### config.mk
export PLATFORM = asap7
export DESIGN_NAME = ft_pipe_ctrl
export DESIGN_NICKNAME = d
export VERILOG_FILES = /design/src/rtl/ft_pipe_ctrl.sv
export SDC_FILE = /design/constraint.sdc
export NUM_CORES = 1
export LEC_CHECK = 0
export ABC_AREA = 1
export BUFFER_PORTS_ARGS = -buffer_cell BUFx2_ASAP7_75t_R
export CORE_MARGIN = 1.2
export CORE_UTILIZATION = 50
export CORNER = TC
export CTS_CLUSTER_DIAMETER = 50
export DETAILED_ROUTE_END_ITERATION = 7
export PLACE_DENSITY = 0.77
export SYNTH_ARGS = -nofsm -noshare
export SYNTH_HDL_FRONTEND = slang
export SYNTH_SLANG_ARGS = --single-unit
### constraint.sdc
# times in ps, capacitances in fF
create_clock -name clk -period 250 [get_ports clk]
set_clock_uncertainty 15 [all_clocks]
set_input_delay 0 -clock clk [delete_from_list [all_inputs] [get_ports clk]]
set_output_delay 0 -clock clk [all_outputs]
set_load 0.5 [all_outputs]
### src/rtl/ft_pipe_ctrl.sv
// Pipeline stall/flush controller with a fence sequencer.
// A fence drains the pipe for DRAIN_CYCLES unstalled cycles, then flushes.
module ft_pipe_ctrl #(
    parameter int unsigned DRAIN_CYCLES = 3
) (
    input  logic       clk,
    input  logic       cpurst,
    input  logic       de_stall,
    input  logic       exe_stall,
    input  logic       memacc_stall,
    input  logic       fet_flush_req,
    input  logic       branch_predict_err,
    input  logic       mem2wb_exp_ffout,
    input  logic       fence_req,
    output logic       stall,
    output logic       fet_flush,
    output logic       fence_stall,
    output logic       pc_hold,
    output logic       fence_done,
    output logic       flush_pend,
    output logic [7:0] flush_cnt
);

    localparam int unsigned CNT_W = 3;
    localparam int unsigned FC_W  = 8;
    localparam logic [CNT_W-1:0] DRAIN_LAST = CNT_W'(DRAIN_CYCLES - 1);
    localparam logic [FC_W-1:0]  FC_MAX     = '1;

    typedef enum logic [1:0] {
        ST_IDLE,
        ST_DRAIN,
        ST_FLUSH,
        ST_DONE
    } state_t;

    state_t           r_state;
    state_t           w_state_nxt;
    logic [CNT_W-1:0] r_drain_cnt;
    logic [CNT_W-1:0] w_drain_nxt;
    logic             r_flush_pend;
    logic [FC_W-1:0]  r_flush_cnt;
    logic             w_flush_src;
    logic             w_fsm_flush;

    assign stall       = de_stall | exe_stall | memacc_stall;
    assign w_flush_src = fet_flush_req | branch_predict_err | mem2wb_exp_ffout;
    // Any number of pending/coincident requests collapse into one strobe.
    assign fet_flush   = (w_flush_src | r_flush_pend | w_fsm_flush) & ~stall;
    assign flush_pend  = r_flush_pend;
    assign flush_cnt   = r_flush_cnt;

    // Fence state register
    always_ff @(posedge clk) begin
        if (cpurst) begin
            r_state     <= ST_IDLE;
            r_drain_cnt <= '0;
        end else begin
            r_state     <= w_state_nxt;
            r_drain_cnt <= w_drain_nxt;
        end
    end

    // Fence next-state and decoded outputs; a writeback exception aborts the fence
    always_comb begin
        w_state_nxt = r_state;
        w_drain_nxt = r_drain_cnt;
        w_fsm_flush = 1'b0;
        fence_stall = 1'b0;
        pc_hold     = 1'b0;
        fence_done  = 1'b0;
        case (r_state)
            ST_IDLE: begin
                if (fence_req) begin
                    w_state_nxt = ST_DRAIN;
                    w_drain_nxt = '0;
                end
            end
            ST_DRAIN: begin
                fence_stall = 1'b1;
                pc_hold     = 1'b1;
                if (mem2wb_exp_ffout) begin
                    w_state_nxt = ST_IDLE;
                end else if (!stall) begin
                    if (r_drain_cnt == DRAIN_LAST) begin
                        w_state_nxt = ST_FLUSH;
                    end else begin
                        w_drain_nxt = r_drain_cnt + CNT_W'(1);
                    end
                end
            end
            ST_FLUSH: begin
                w_fsm_flush = 1'b1;
                fence_stall = 1'b1;
                pc_hold     = 1'b1;
                if (mem2wb_exp_ffout) begin
                    w_state_nxt = ST_IDLE;
                end else if (fet_flush) begin
                    w_state_nxt = ST_DONE;
                end
            end
            ST_DONE: begin
                fence_done  = 1'b1;
                w_state_nxt = ST_IDLE;
            end
            default: begin
                w_state_nxt = ST_IDLE;
            end
        endcase
    end

    // Pending-flush latch and saturating strobe counter
    always_ff @(posedge clk) begin
        if (cpurst) begin
            r_flush_pend <= 1'b0;
            r_flush_cnt  <= '0;
        end else begin
            if (fet_flush) begin
                r_flush_pend <= 1'b0;
            end else if (w_flush_src && stall) begin
                r_flush_pend <= 1'b1;
            end
            if (fet_flush && (r_flush_cnt != FC_MAX)) begin
                r_flush_cnt <= r_flush_cnt + FC_W'(1);
            end
        end
    end

endmodule

## After elaboration in Yosys (flattened, before gate mapping)

Index checks and enable logic that the tools add are counted.

| operators by class | value |
|---|---|
| eq/ne operators | 12 |
| bitwise gates (word level) | 8 |
| mux-type cells | 15 |
| reduce and logical (&&, ||, !) cells | 8 |
| $add $sub $neg | 2 |

Operators with widths:

| kind | count |
|---|---|
| 2-to-1 mux 2 bit | 6 |
| 2-to-1 mux 3 bit | 4 |
| inequality test 3 bit (second input constant) | 3 |
| adder 8 x 1 -> 8 bit (second input constant) | 1 |
| inequality test 2 bit (second input constant) | 4 |
| inequality test 8 bit (second input constant) | 1 |
| one-hot mux 2 bit (4 select lines) | 1 |
| OR 1 bit | 6 |
| one-hot mux 3 bit (2 select lines) | 1 |
| AND reduction 5 bit | 1 |
| equality test 2 bit (second input constant) | 2 |
| AND reduction 4 bit | 1 |
| OR reduction 2 bit | 2 |
| adder 3 x 1 -> 3 bit (second input constant) | 1 |
| equality test 3 x 2 -> 1 bit (second input constant) | 1 |
| 2-to-1 mux 1 bit | 3 |
| equality test 2 x 1 -> 1 bit (second input constant) | 1 |
| logical AND 1 bit | 2 |
| zero test 2 bit | 1 |
| nonzero test 2 bit | 1 |
| bitwise AND 1 bit | 1 |
| NOT 1 bit | 1 |

| word-level totals | value |
|---|---|
| logic and storage cells | 49 |
| flip-flop bits (word level) | 14 |
| output and inout bits | 14 |
| input port bits | 9 |

## Longest topological paths before layout

Gate-level depths: netlist of run 1.

| logic depth | value |
|---|---|
| depth in word-level cells | 8 |
| gate-level depth with buffers | 8 |
| depth with buffers taken out | 7 |

## Worst setup path after synthesis of run 1

OpenSTA, ideal clock, no wires.

| path | value |
|---|---|
| kind | flip-flop to flip-flop |
| start | reg r_state[0] |
| end | reg r_flush_cnt[2], in the netlist flush_cnt[2] |
| arrival | 221.1 ps |
| period minus slack after synthesis | 255.7 ps |
| path slack | -5.7 ps |
| cell stages (with the launch flop) | 8 |
| data required time | 215.4 ps |
| setup time | 19.6 ps |
| buffers on the path | 1 |
| cells stage by stage | DFFHQNx1 > BUFx12f > INVx8 > OAI21x1 > OAI21x1 > NOR2x2 > AO21x2 > NOR2x2 |

| between the ends | value |
|---|---|
| cells in the longest elaborated chain, start to end | 5 |

RTL lines:

| item | line | text |
|---|---|---|
| start: declaration | 36 | `state_t r_state;` |
| start signal: assignment | 58 | `r_state <= w_state_nxt;` |
| equality test 2 bit | 71 | `case (r_state)` |
| 2-to-1 mux 1 bit | 71 |  |
| OR 1 bit | 48 | `assign fet_flush = (w_flush_src \| r_flush_pend \| w_fsm_flush) & ~stall;` |
| bitwise AND 1 bit | 48 |  |
| logical AND 1 bit | 122 | `if (fet_flush && (r_flush_cnt != FC_MAX)) begin` |
| end signal: assignment | 123 | `r_flush_cnt <= r_flush_cnt + FC_W'(1);` |
| end: declaration | 41 | `logic [FC_W-1:0] r_flush_cnt;` |

Every way passes these cells.
A chain may end at the register's enable or synchronous reset.

## Final worst setup path of run 1

| path | value |
|---|---|
| start | reg r_flush_cnt[3], in the netlist flush_cnt[3] |
| end | reg r_flush_cnt[2], in the netlist flush_cnt[2] |

| between the ends | value |
|---|---|
| cells in the longest elaborated chain, start to end | 2 |

RTL lines:

| item | line |
|---|---|
| inequality test 8 bit | 122 |
| logical AND 1 bit | 122 |

Every way passes these cells.

==> run metrics, run 1 <==
status complete, no violations; Post-Syn Nets 141; CTS Sinks 14; Slew HR 77.6%; CP required 270 ps; Crit Reg-Reg Startpoint flush_cnt[3]; HP Start de_stall; r2r setup slk 9 ps; RSZ-0062 raised after global routing yes; share of cells above drive strength 1 37.6%; first-pass GRT wire length 467 um; port bufs 22; Synth warnings 1; Num CTS Buffers 3; H-tree Lvls 1; min Tclk post-route 241 ps; hold path depth 5; Area Overhead vs Synth 25.8%; cell area after layout 19.9 um^2; DP HPWL 226 um; synthesized area per cell 0.120 um^2; hold_ws 2.19 ps; largest net degree at the start of global routing 11; grt total ovfl 0; post-route ant nets 0; Hold Path Class in -> reg; fillers 172; die height 8.03 um; routed wire length 277 um; WL/cell 1.32 um; nets 180; Setup TNS 0 ps; Total Die Area 64.5 um^2; number of remaining DRC errors 0; Max Fclk 4.15 GHz; Clock Path Buffers 2; Post-DP Area 18.7 um^2; Static Leak 17.4 nW; violation count after the first detailed-route iteration 18; vias in the first global route 1123; Total GRT Usage 5.42%; chip width 8.03 um; PwrDens 9870 nW/um^2; hold endpoint r_state[0]; Register Area 4.08 um^2; Synth cell types 23; Reg-to-Reg End flush_cnt[2]; Tightest Pin Transition 71.8 ps; clock root cell BUFx2; Pins Over Slew Limit 0; crit-path max FO 10; IO Pins 23; Cell Area, Synth 15.8 um^2; starting density of the core 52.8%; Period Utilization, post-route 96.4%; Overall Power 0.197 mW; CTS tree done; Reg2Reg Depth 6; Most used DFF post-synth DFFHQNx1; Final Hold Fails 0; Post-synth ARST share 0%; maximum vdd drop 5.00 mV; final setup vio count 0; cell count after synthesis 132; vias 1217; core area 30.0 um^2; Max Cap Violations 0; startpoint types flip-flop; CP arrival 261 ps; Final Wtd Congestion 0.459; FP Rows 20; crit path kind reg -> reg; sequential-to-total area share from yosys stat 25.8%; 1st-pass router iterations 2; clk slew on worst S/H paths 28 ps; DR vias/cell 5.80; antenna cells 0; Yosys reg bits 14; Multi-input gate area 10.1 um^2; CP endpoint kind flip-flop; Clock Latency Late Sink 43 ps
[logic make-up (layout without fill, tap and decap cells)]
kind of cell / Yosys count / in the layout / share of synthesized area [%]
AND/OR/NAND/NOR: 45 / 45 / 29.9
AO/OA/AOI/OAI: 42 / 42 / 30.5
buffers and inverters: 28 / 66 / 10.9
flip-flops: 14 / 14 / 25.8
XOR/XNOR: 3 / 3 / 3.04
[cells in the mapped netlist (2+ instances only)]
library cell,instances,area share (%)
NOR3x1,3,3.0
NOR2x2,5,4.6
NAND3x1,4,4.0
DFFHQNx1,14,26
AND2x2,3,1.7
AND3x1,3,1.7
XOR2x2,3,3.0
OA21x2,3,1.9
AO21x2,2,1.3
INVx1,21,5.8
AOI21x1,17,13
BUFx2,3,1.4
NAND2x1,11,6.1
NOR2x1,15,8.3
OAI21x1,17,13
[worst max-delay path by stage]
| stage | startpoint | endpoint | cells past startpoint |
|---|---|---|---|
| 5_1_grt | r_state[0] | fet_flush | 7 |
| 4_1_cts | r_state[0] | fet_flush | 7 |
| 3_5_place_dp | flush_cnt[0] | flush_cnt[6] | 6 |
| 6_report | flush_cnt[3] | flush_cnt[2] | 6 |
| 2_1_floorplan | r_state[0] | flush_cnt[2] | 7 |
| 3_3_place_gp | flush_cnt[3] | flush_cnt[2] | 6 |
[report_power, final]
part | switching, mW | internal [mW] | leakage [nW]
registers | 0.00210 | 0.0704 | 3.09
clock network | 0.0229 | 0.0196 | 0.341
logic | 0.0474 | 0.0343 | 14.0
[critical path: stages (launching register included)]
cell,delay (ps)
DFFHQNx1,60
NOR2x1,29
NAND2x2,20
NOR2x2,25
NOR2x2,34
AO21x2,37
NOR2x2,9
[flip-flops by register name, summed over array words and instances (netlist names)]
register / count
flush_cnt: 8
r_drain_cnt: 3
r_state: 2
flush_pend: 1
[metrics by stage]
step / std cells / setup WS, ps / utilization [%]
floorplan: 132 / -3.44 / -
finish: 210 / 8.96 / 66.4
CTS: 208 / 4.06 / 65.3
global route: 210 / -0.733 / 66.4
global placement: 196 / 7.74 / 62.2
detailed placement: 196 / 3.87 / 62.2
[metal layers]
layer,GRT usage [%],vias up,wire [um],share of wire [%]
M1,-,498,-,-
M2,11.9,637,105,38
M3,10.7,62,135,49
M4,1.30,20,20,7.2
M5,2.41,0,15,5.4
M6,0,0,0,0
M7,0,-,0,0
[timing repair]
item                                    in CTS  in global routing
endpoints found under the setup margin       1                  8
cloned                                       0                  0
gates resized for setup                      0                  3
setup buffers                                1                  2
pin swaps                                    0                  1
hold endpoints to repair                    12                  0
hold buffers                                 7                  0
[cell usage in the layout (no fill, tap or decap), drive strengths merged]
cell type  instances
AO21               3
DFFHQN            14
OA21               3
XOR2               3
OR3                1
AND2               3
NOR3               3
INV               23
OAI21             17
NAND2             11
AOI21             17
AND3               3
BUF               43
NAND3              4
OAI22              1
NOR2              20
OA211              1
[layout make-up]
| type | instances | share of cell area, % |
|---|---|---|
| multi-input combinational | 90 | 50.7 |
| timing repair buffer | 39 | 15.6 |
| sequential | 14 | 20.5 |
| clock buffer | 4 | 1.68 |
| inverter | 23 | 5.71 |
| tap | 40 | 5.85 |
(Power assumes the default switching activity.)
==> inputs of run 2 (changes only) <==
==> config.mk (replaced) <==
export PLATFORM = asap7
export DESIGN_NAME = ft_pipe_ctrl
export DESIGN_NICKNAME = d
export VERILOG_FILES = /design/src/rtl/ft_pipe_ctrl.sv
export SDC_FILE = /design/constraint.sdc
export NUM_CORES = 1
export LEC_CHECK = 0
export BUFFER_PORTS_ARGS = -buffer_cell BUFx2_ASAP7_75t_R
export CORE_MARGIN = 1.2
export CORE_UTILIZATION = 47
export CORNER = TC
export CTS_CLUSTER_DIAMETER = 50
export DETAILED_ROUTE_END_ITERATION = 7
export HOLD_SLACK_MARGIN = 12.0
export PLACE_DENSITY = 0.75
export SYNTH_ARGS = -nofsm -noshare
export SYNTH_HDL_FRONTEND = slang
export SYNTH_SLANG_ARGS = --single-unit
==> run 2 against run 1 <==
The run now ends with negative setup slack unresolved. First-iteration DRC count is 28% lower. Wire length is 3.2% higher. Setup slack worse by 18 ps. Sequential power is 6.5% lower. Non-clock buffer count is 23 higher. Register-to-register slack worse by 18 ps. Critical endpoint is now flush_cnt[1]. Largest cell class unchanged. Largest power group is now sequential cells.
==> run metrics, run 2 <==
1st-pass router iterations 3; synthesized area per cell 0.122 um^2; Synth warnings 1; DP HPWL 204 um; Post-synth ARST share 0%; DR vias/cell 5.77; H-tree Lvls 1; most frequent cells in the layout BUFx2, BUFx3, INVx1, DFFHQNx1, AND3x1; final setup vio count 1; Final Wtd Congestion 0.484; Synth cell types 29; chip width 7.44 um; vias 1119; starting density of the core 49.4%; Total Die Area 55.3 um^2; final worst slack -9.04 ps; Post-Syn Nets 107; antenna cells 0; port bufs 22; Hold Path Class in -> reg; DP Worst Slack -7.09 ps; Yosys reg bits 14; CTS tree done; cell count after synthesis 98; min Tclk post-route 259 ps; top cells by area, synth DFFHQNx1, INVx1, AOI21x1; Total GRT Usage 6.46%; CP required 279 ps; crit-path max FO 6; die height 7.44 um; IO Pins 23; most frequent cells after synthesis INVx1, DFFHQNx1, AND3x1, AOI21x1; grt total ovfl 0; maximum vdd drop 4.37 mV; number of remaining DRC errors 0; Clock Path Buffers 2; Slew HR 84.7%; violation count after the first detailed-route iteration 13; Num CTS Buffers 3; Cell Area, Synth 11.9 um^2; PwrDens 7860 nW/um^2; CP arrival 288 ps; startpoint types flip-flop; placed cells 165; commonest non-fill, non-tap cell in the layout BUFx2; max reg flops 8; Non-Filler Instances 194; failing checks negative setup slack; Synth top area share 34.2%; Period Utilization, post-route 104%; clock root cell BUFx2; RSZ-0062 raised after global routing yes; Final Hold Fails 0; count leader, synth INVx1; Max Cap Violations 0; Pins Over Slew Limit 0; nets 168; Final Util 73.4%; FP Rows 18; core area 24.1 um^2; Area Overhead vs Synth 48.5%; vias in the first global route 1085; WL/cell 1.47 um; crit path kind reg -> reg; CTS Sinks 14; sequential-to-total area share from yosys stat 34.2%; Most used DFF post-synth DFFHQNx1; area leader, netlist DFFHQNx1; status finished, violations left; CP endpoint kind flip-flop; Clock Latency Late Sink 44 ps; Tightest Pin Transition 48.9 ps; largest net degree at the start of global routing 10; Static Leak 17.4 nW; Max Fclk 3.86 GHz; clk slew on worst S/H paths 28 ps; first-pass GRT wire length 473 um; post-route ant nets 0; routed wire length 286 um; share of cells above drive strength 1 51.9%
[run 2: critical path, cell delays in order (launching register included)]
cell      delay [ps]
DFFHQNx1          57
OR5x2             59
OR2x2             25
OA211x2           44
AO21x1            25
OA211x2           34
[run 2: cell families after synthesis]
| kind of cell | count (synthesis) | synth area share, % |
|---|---|---|
| compound gates | 25 | 25.9 |
| buf+inv | 25 | 11.4 |
| flops | 14 | 34.2 |
| simple gates | 34 | 28.5 |
[run 2: path summary, 6_finish.rpt]
kind / endpoint / slack, ps / startpoint / depth (start not counted)
min: r_drain_cnt[0] / 15 / memacc_stall / 5
max reg2reg: flush_cnt[1] / -9 / flush_cnt[4] / 5
min reg2reg: r_drain_cnt[2] / 56 / r_drain_cnt[2] / 2
max: flush_cnt[1] / -9 / flush_cnt[4] / 5
[run 2: layout make-up]
class | count | area (um^2)
inverter | 19 | 0.846
timing repair buffer | 62 | 4.90
multi-input combinational | 59 | 6.49
clock buffer | 4 | 0.335
tap | 36 | 1.05
sequential | 14 | 4.10
fill | 129 | 6.43
[run 2: power by group]
part           internal [mW]  total (mW)  switching (mW)
Sequential            0.0671      0.0678        0.000641
Clock                 0.0196      0.0433          0.0237
Combinational         0.0149      0.0282          0.0133
[run 2: metal layers]
metal | up-vias | GRT usage, % | routed length (um)
M1 | 463 | - | -
M2 | 579 | 11.8 | 101
M3 | 57 | 14.3 | 147
M4 | 20 | 2.17 | 22
M5 | 0 | 2.90 | 15
M6 | 0 | 0 | 0
M7 | - | 0 | 0
[run 2: per-stage QoR]
stage          cell area [um^2]  setup TNS (ps)  total power [mW]  hold slack, ps
2_1_floorplan              11.9           -87.0            0.0847           -18.5
3_3_place_gp               15.4           -4.89            0.0916            2.48
3_5_place_dp               15.4           -8.08            0.0920            3.22
4_1_cts                    17.2           -10.3             0.138            12.2
5_1_grt                    17.7           -25.7             0.143            15.4
6_report                   17.7           -9.04             0.139            14.9
[run 2: repair_timing]
item	4_1_cts	5_1_grt
resized for setup	1	0
pin swaps	0	1
setup endpoints to repair	2	4
setup buffers	2	5
hold buffers	18	0
hold endpoints to repair	13	0
==> inputs of run 3 (changes only) <==
--- a/config.mk
+++ b/config.mk
@@ -5,7 +5,7 @@
 export SDC_FILE = /design/constraint.sdc
 export NUM_CORES = 1
 export LEC_CHECK = 0
-export BUFFER_PORTS_ARGS = -buffer_cell BUFx2_ASAP7_75t_R
+export BUFFER_PORTS_ARGS = -buffer_cell BUFx4_ASAP7_75t_R
 export CORE_MARGIN = 1.2
 export CORE_UTILIZATION = 47
 export CORNER = TC
==> run 3 against run 2 <==
The flow still finishes with violations (negative setup slack). Design area grew 0.58%. Final cell count fell by 3.1%. Critical path depth stayed put. Combinational power shrank 2%. Utilization up 0.42 points. Register-to-register slack barely moved. Clock power is 3% lower. Flip-flop and latch count unchanged. First-iteration DRC count up 54%. Hold slack worse by 1.6 ps. Wire length shrank 9.4%. Die area did not move.
==> run metrics, run 3 (synthesis results as in run 2) <==
post-route ant nets 0; Crit-path slowest cell OR5x2; WL/cell 1.38 um; Pins Over Slew Limit 0; min Tclk post-route 259 ps; nets 162; CTS Sinks 14; CP required 275 ps; Final Wtd Congestion 0.490; Setup TNS -11.2 ps; Slew HR 85.3%; clock root cell BUFx2; Final Hold Fails 0; IO Pins 23; Max Cap Violations 0; Buf/Inv on CP 0; grt total ovfl 0; Clock Latency Late Sink 43 ps; number of remaining DRC errors 0; Total Die Area 55.3 um^2; DP HPWL 197 um; chip width 7.44 um; antenna cells 0; vias in the first global route 1053; crit-path cells OR5x2, OR2x2, OA211x2, AO21x1, OA211x2; Period Utilization, post-route 104%; first-pass GRT wire length 461 um; commonest non-fill, non-tap cell in the layout BUFx4; Area Overhead vs Synth 49.4%; starting density of the core 49.4%; startpoint types flip-flop; placed cells 167; vias 1069; die height 7.44 um; CP arrival 284 ps; Hold Path Class in -> reg; port bufs 22; clk slew on worst S/H paths 27 ps; failing checks negative setup slack; Static Leak 18.3 nW; CP endpoint kind flip-flop; fillers 136; maximum vdd drop 3.74 mV; Num CTS Buffers 3; PwrDens 7710 nW/um^2; Max Fclk 3.86 GHz; largest net degree at the start of global routing 9; Tightest Pin Transition 47.0 ps; CTS tree done; RSZ-0062 raised after global routing yes; DP Worst Slack -5.76 ps; Total GRT Usage 6.11%; final setup vio count 2; Non-Filler Instances 188; crit-path leading delay family compound AO/OA/AOI/OAI gates; crit-path max FO 5; max reg flops 8; DR vias/cell 5.69; delay of the slowest critical-path stage 59 ps; routed wire length 259 um; FP Rows 18; most frequent CP cell OA211x2; status finished, violations left; 1st-pass router iterations 3; most frequent cells in the layout BUFx4, BUFx3, INVx1, BUFx2, DFFHQNx1; H-tree Lvls 1; violation count after the first detailed-route iteration 20; share of cells above drive strength 1 50.0%; core area 24.1 um^2; Clock Path Buffers 2; final worst slack -9.24 ps; crit path kind reg -> reg
-- run 3: cell count changes in the layout (fill, tap and decap cells not counted) --
cell,before,now
BUFx6f,1,0
BUFx2,43,18
BUFx3,21,19
BUFx4,0,22
-- run 3: final cells by class --
class                           count  area (um^2)  share of cell area, %
Multi-Input combinational cell     59         6.49                   36.4
Timing Repair Buffer               56         5.00                   28.1
Sequential cell                    14         4.10                   23.0
Inverter                           19        0.846                   4.75
Clock buffer                        4        0.335                   1.88
Tap cell                           36         1.05                   5.89
-- run 3: what timing repair did --
action,in CTS,in global routing
pin swaps,1,3
hold buffers,13,2
endpoints found under the hold margin,13,1
resized for setup,1,0
setup endpoints to repair,3,5
setup buffers,3,0
-- run 3: through the flow --
stage               cell area [um^2]  util, %  hold slack [ps]  power, mW
global route                    17.8     73.8             13.2      0.141
finish                          17.8     73.8             13.4      0.137
CTS                             17.8     73.6             12.9      0.137
detailed placement              16.2     67.1             7.36     0.0945
floorplan                       11.9        -            -18.5     0.0847
global placement                16.2     67.1             6.86     0.0943
-- run 3: per-layer routing --
layer  wire (um)  part of all wire (%)  track usage, %
M2            94                    36            13.4
M3           131                    51            12.4
M4            21                   8.1            1.59
M5            12                   4.6            2.23
M6             0                     0               0
M7             0                     0               0
-- run 3: worst paths after layout --
path / startpoint / endpoint / slack, ps / depth (start not counted)
setup / recovery: flush_cnt[4] / flush_cnt[1] / -9 / 5
hold / removal: fence_req / r_state[0] / 13 / 4
setup reg to reg: flush_cnt[4] / flush_cnt[1] / -9 / 5
hold reg to reg: flush_cnt[7] / flush_cnt[7] / 54 / 2
-- run 3: worst min-delay path: cells and delay by family --
family / cells / cell delay [ps]
buffers and inverters: 3 / 57
AOI/OAI and AO/OA: 1 / 30
-- run 3: where the power goes --
part,switching [mW],internal (mW)
Clock,0.0225,0.0196
Sequential,0.000566,0.0671
Combinational,0.0123,0.0152
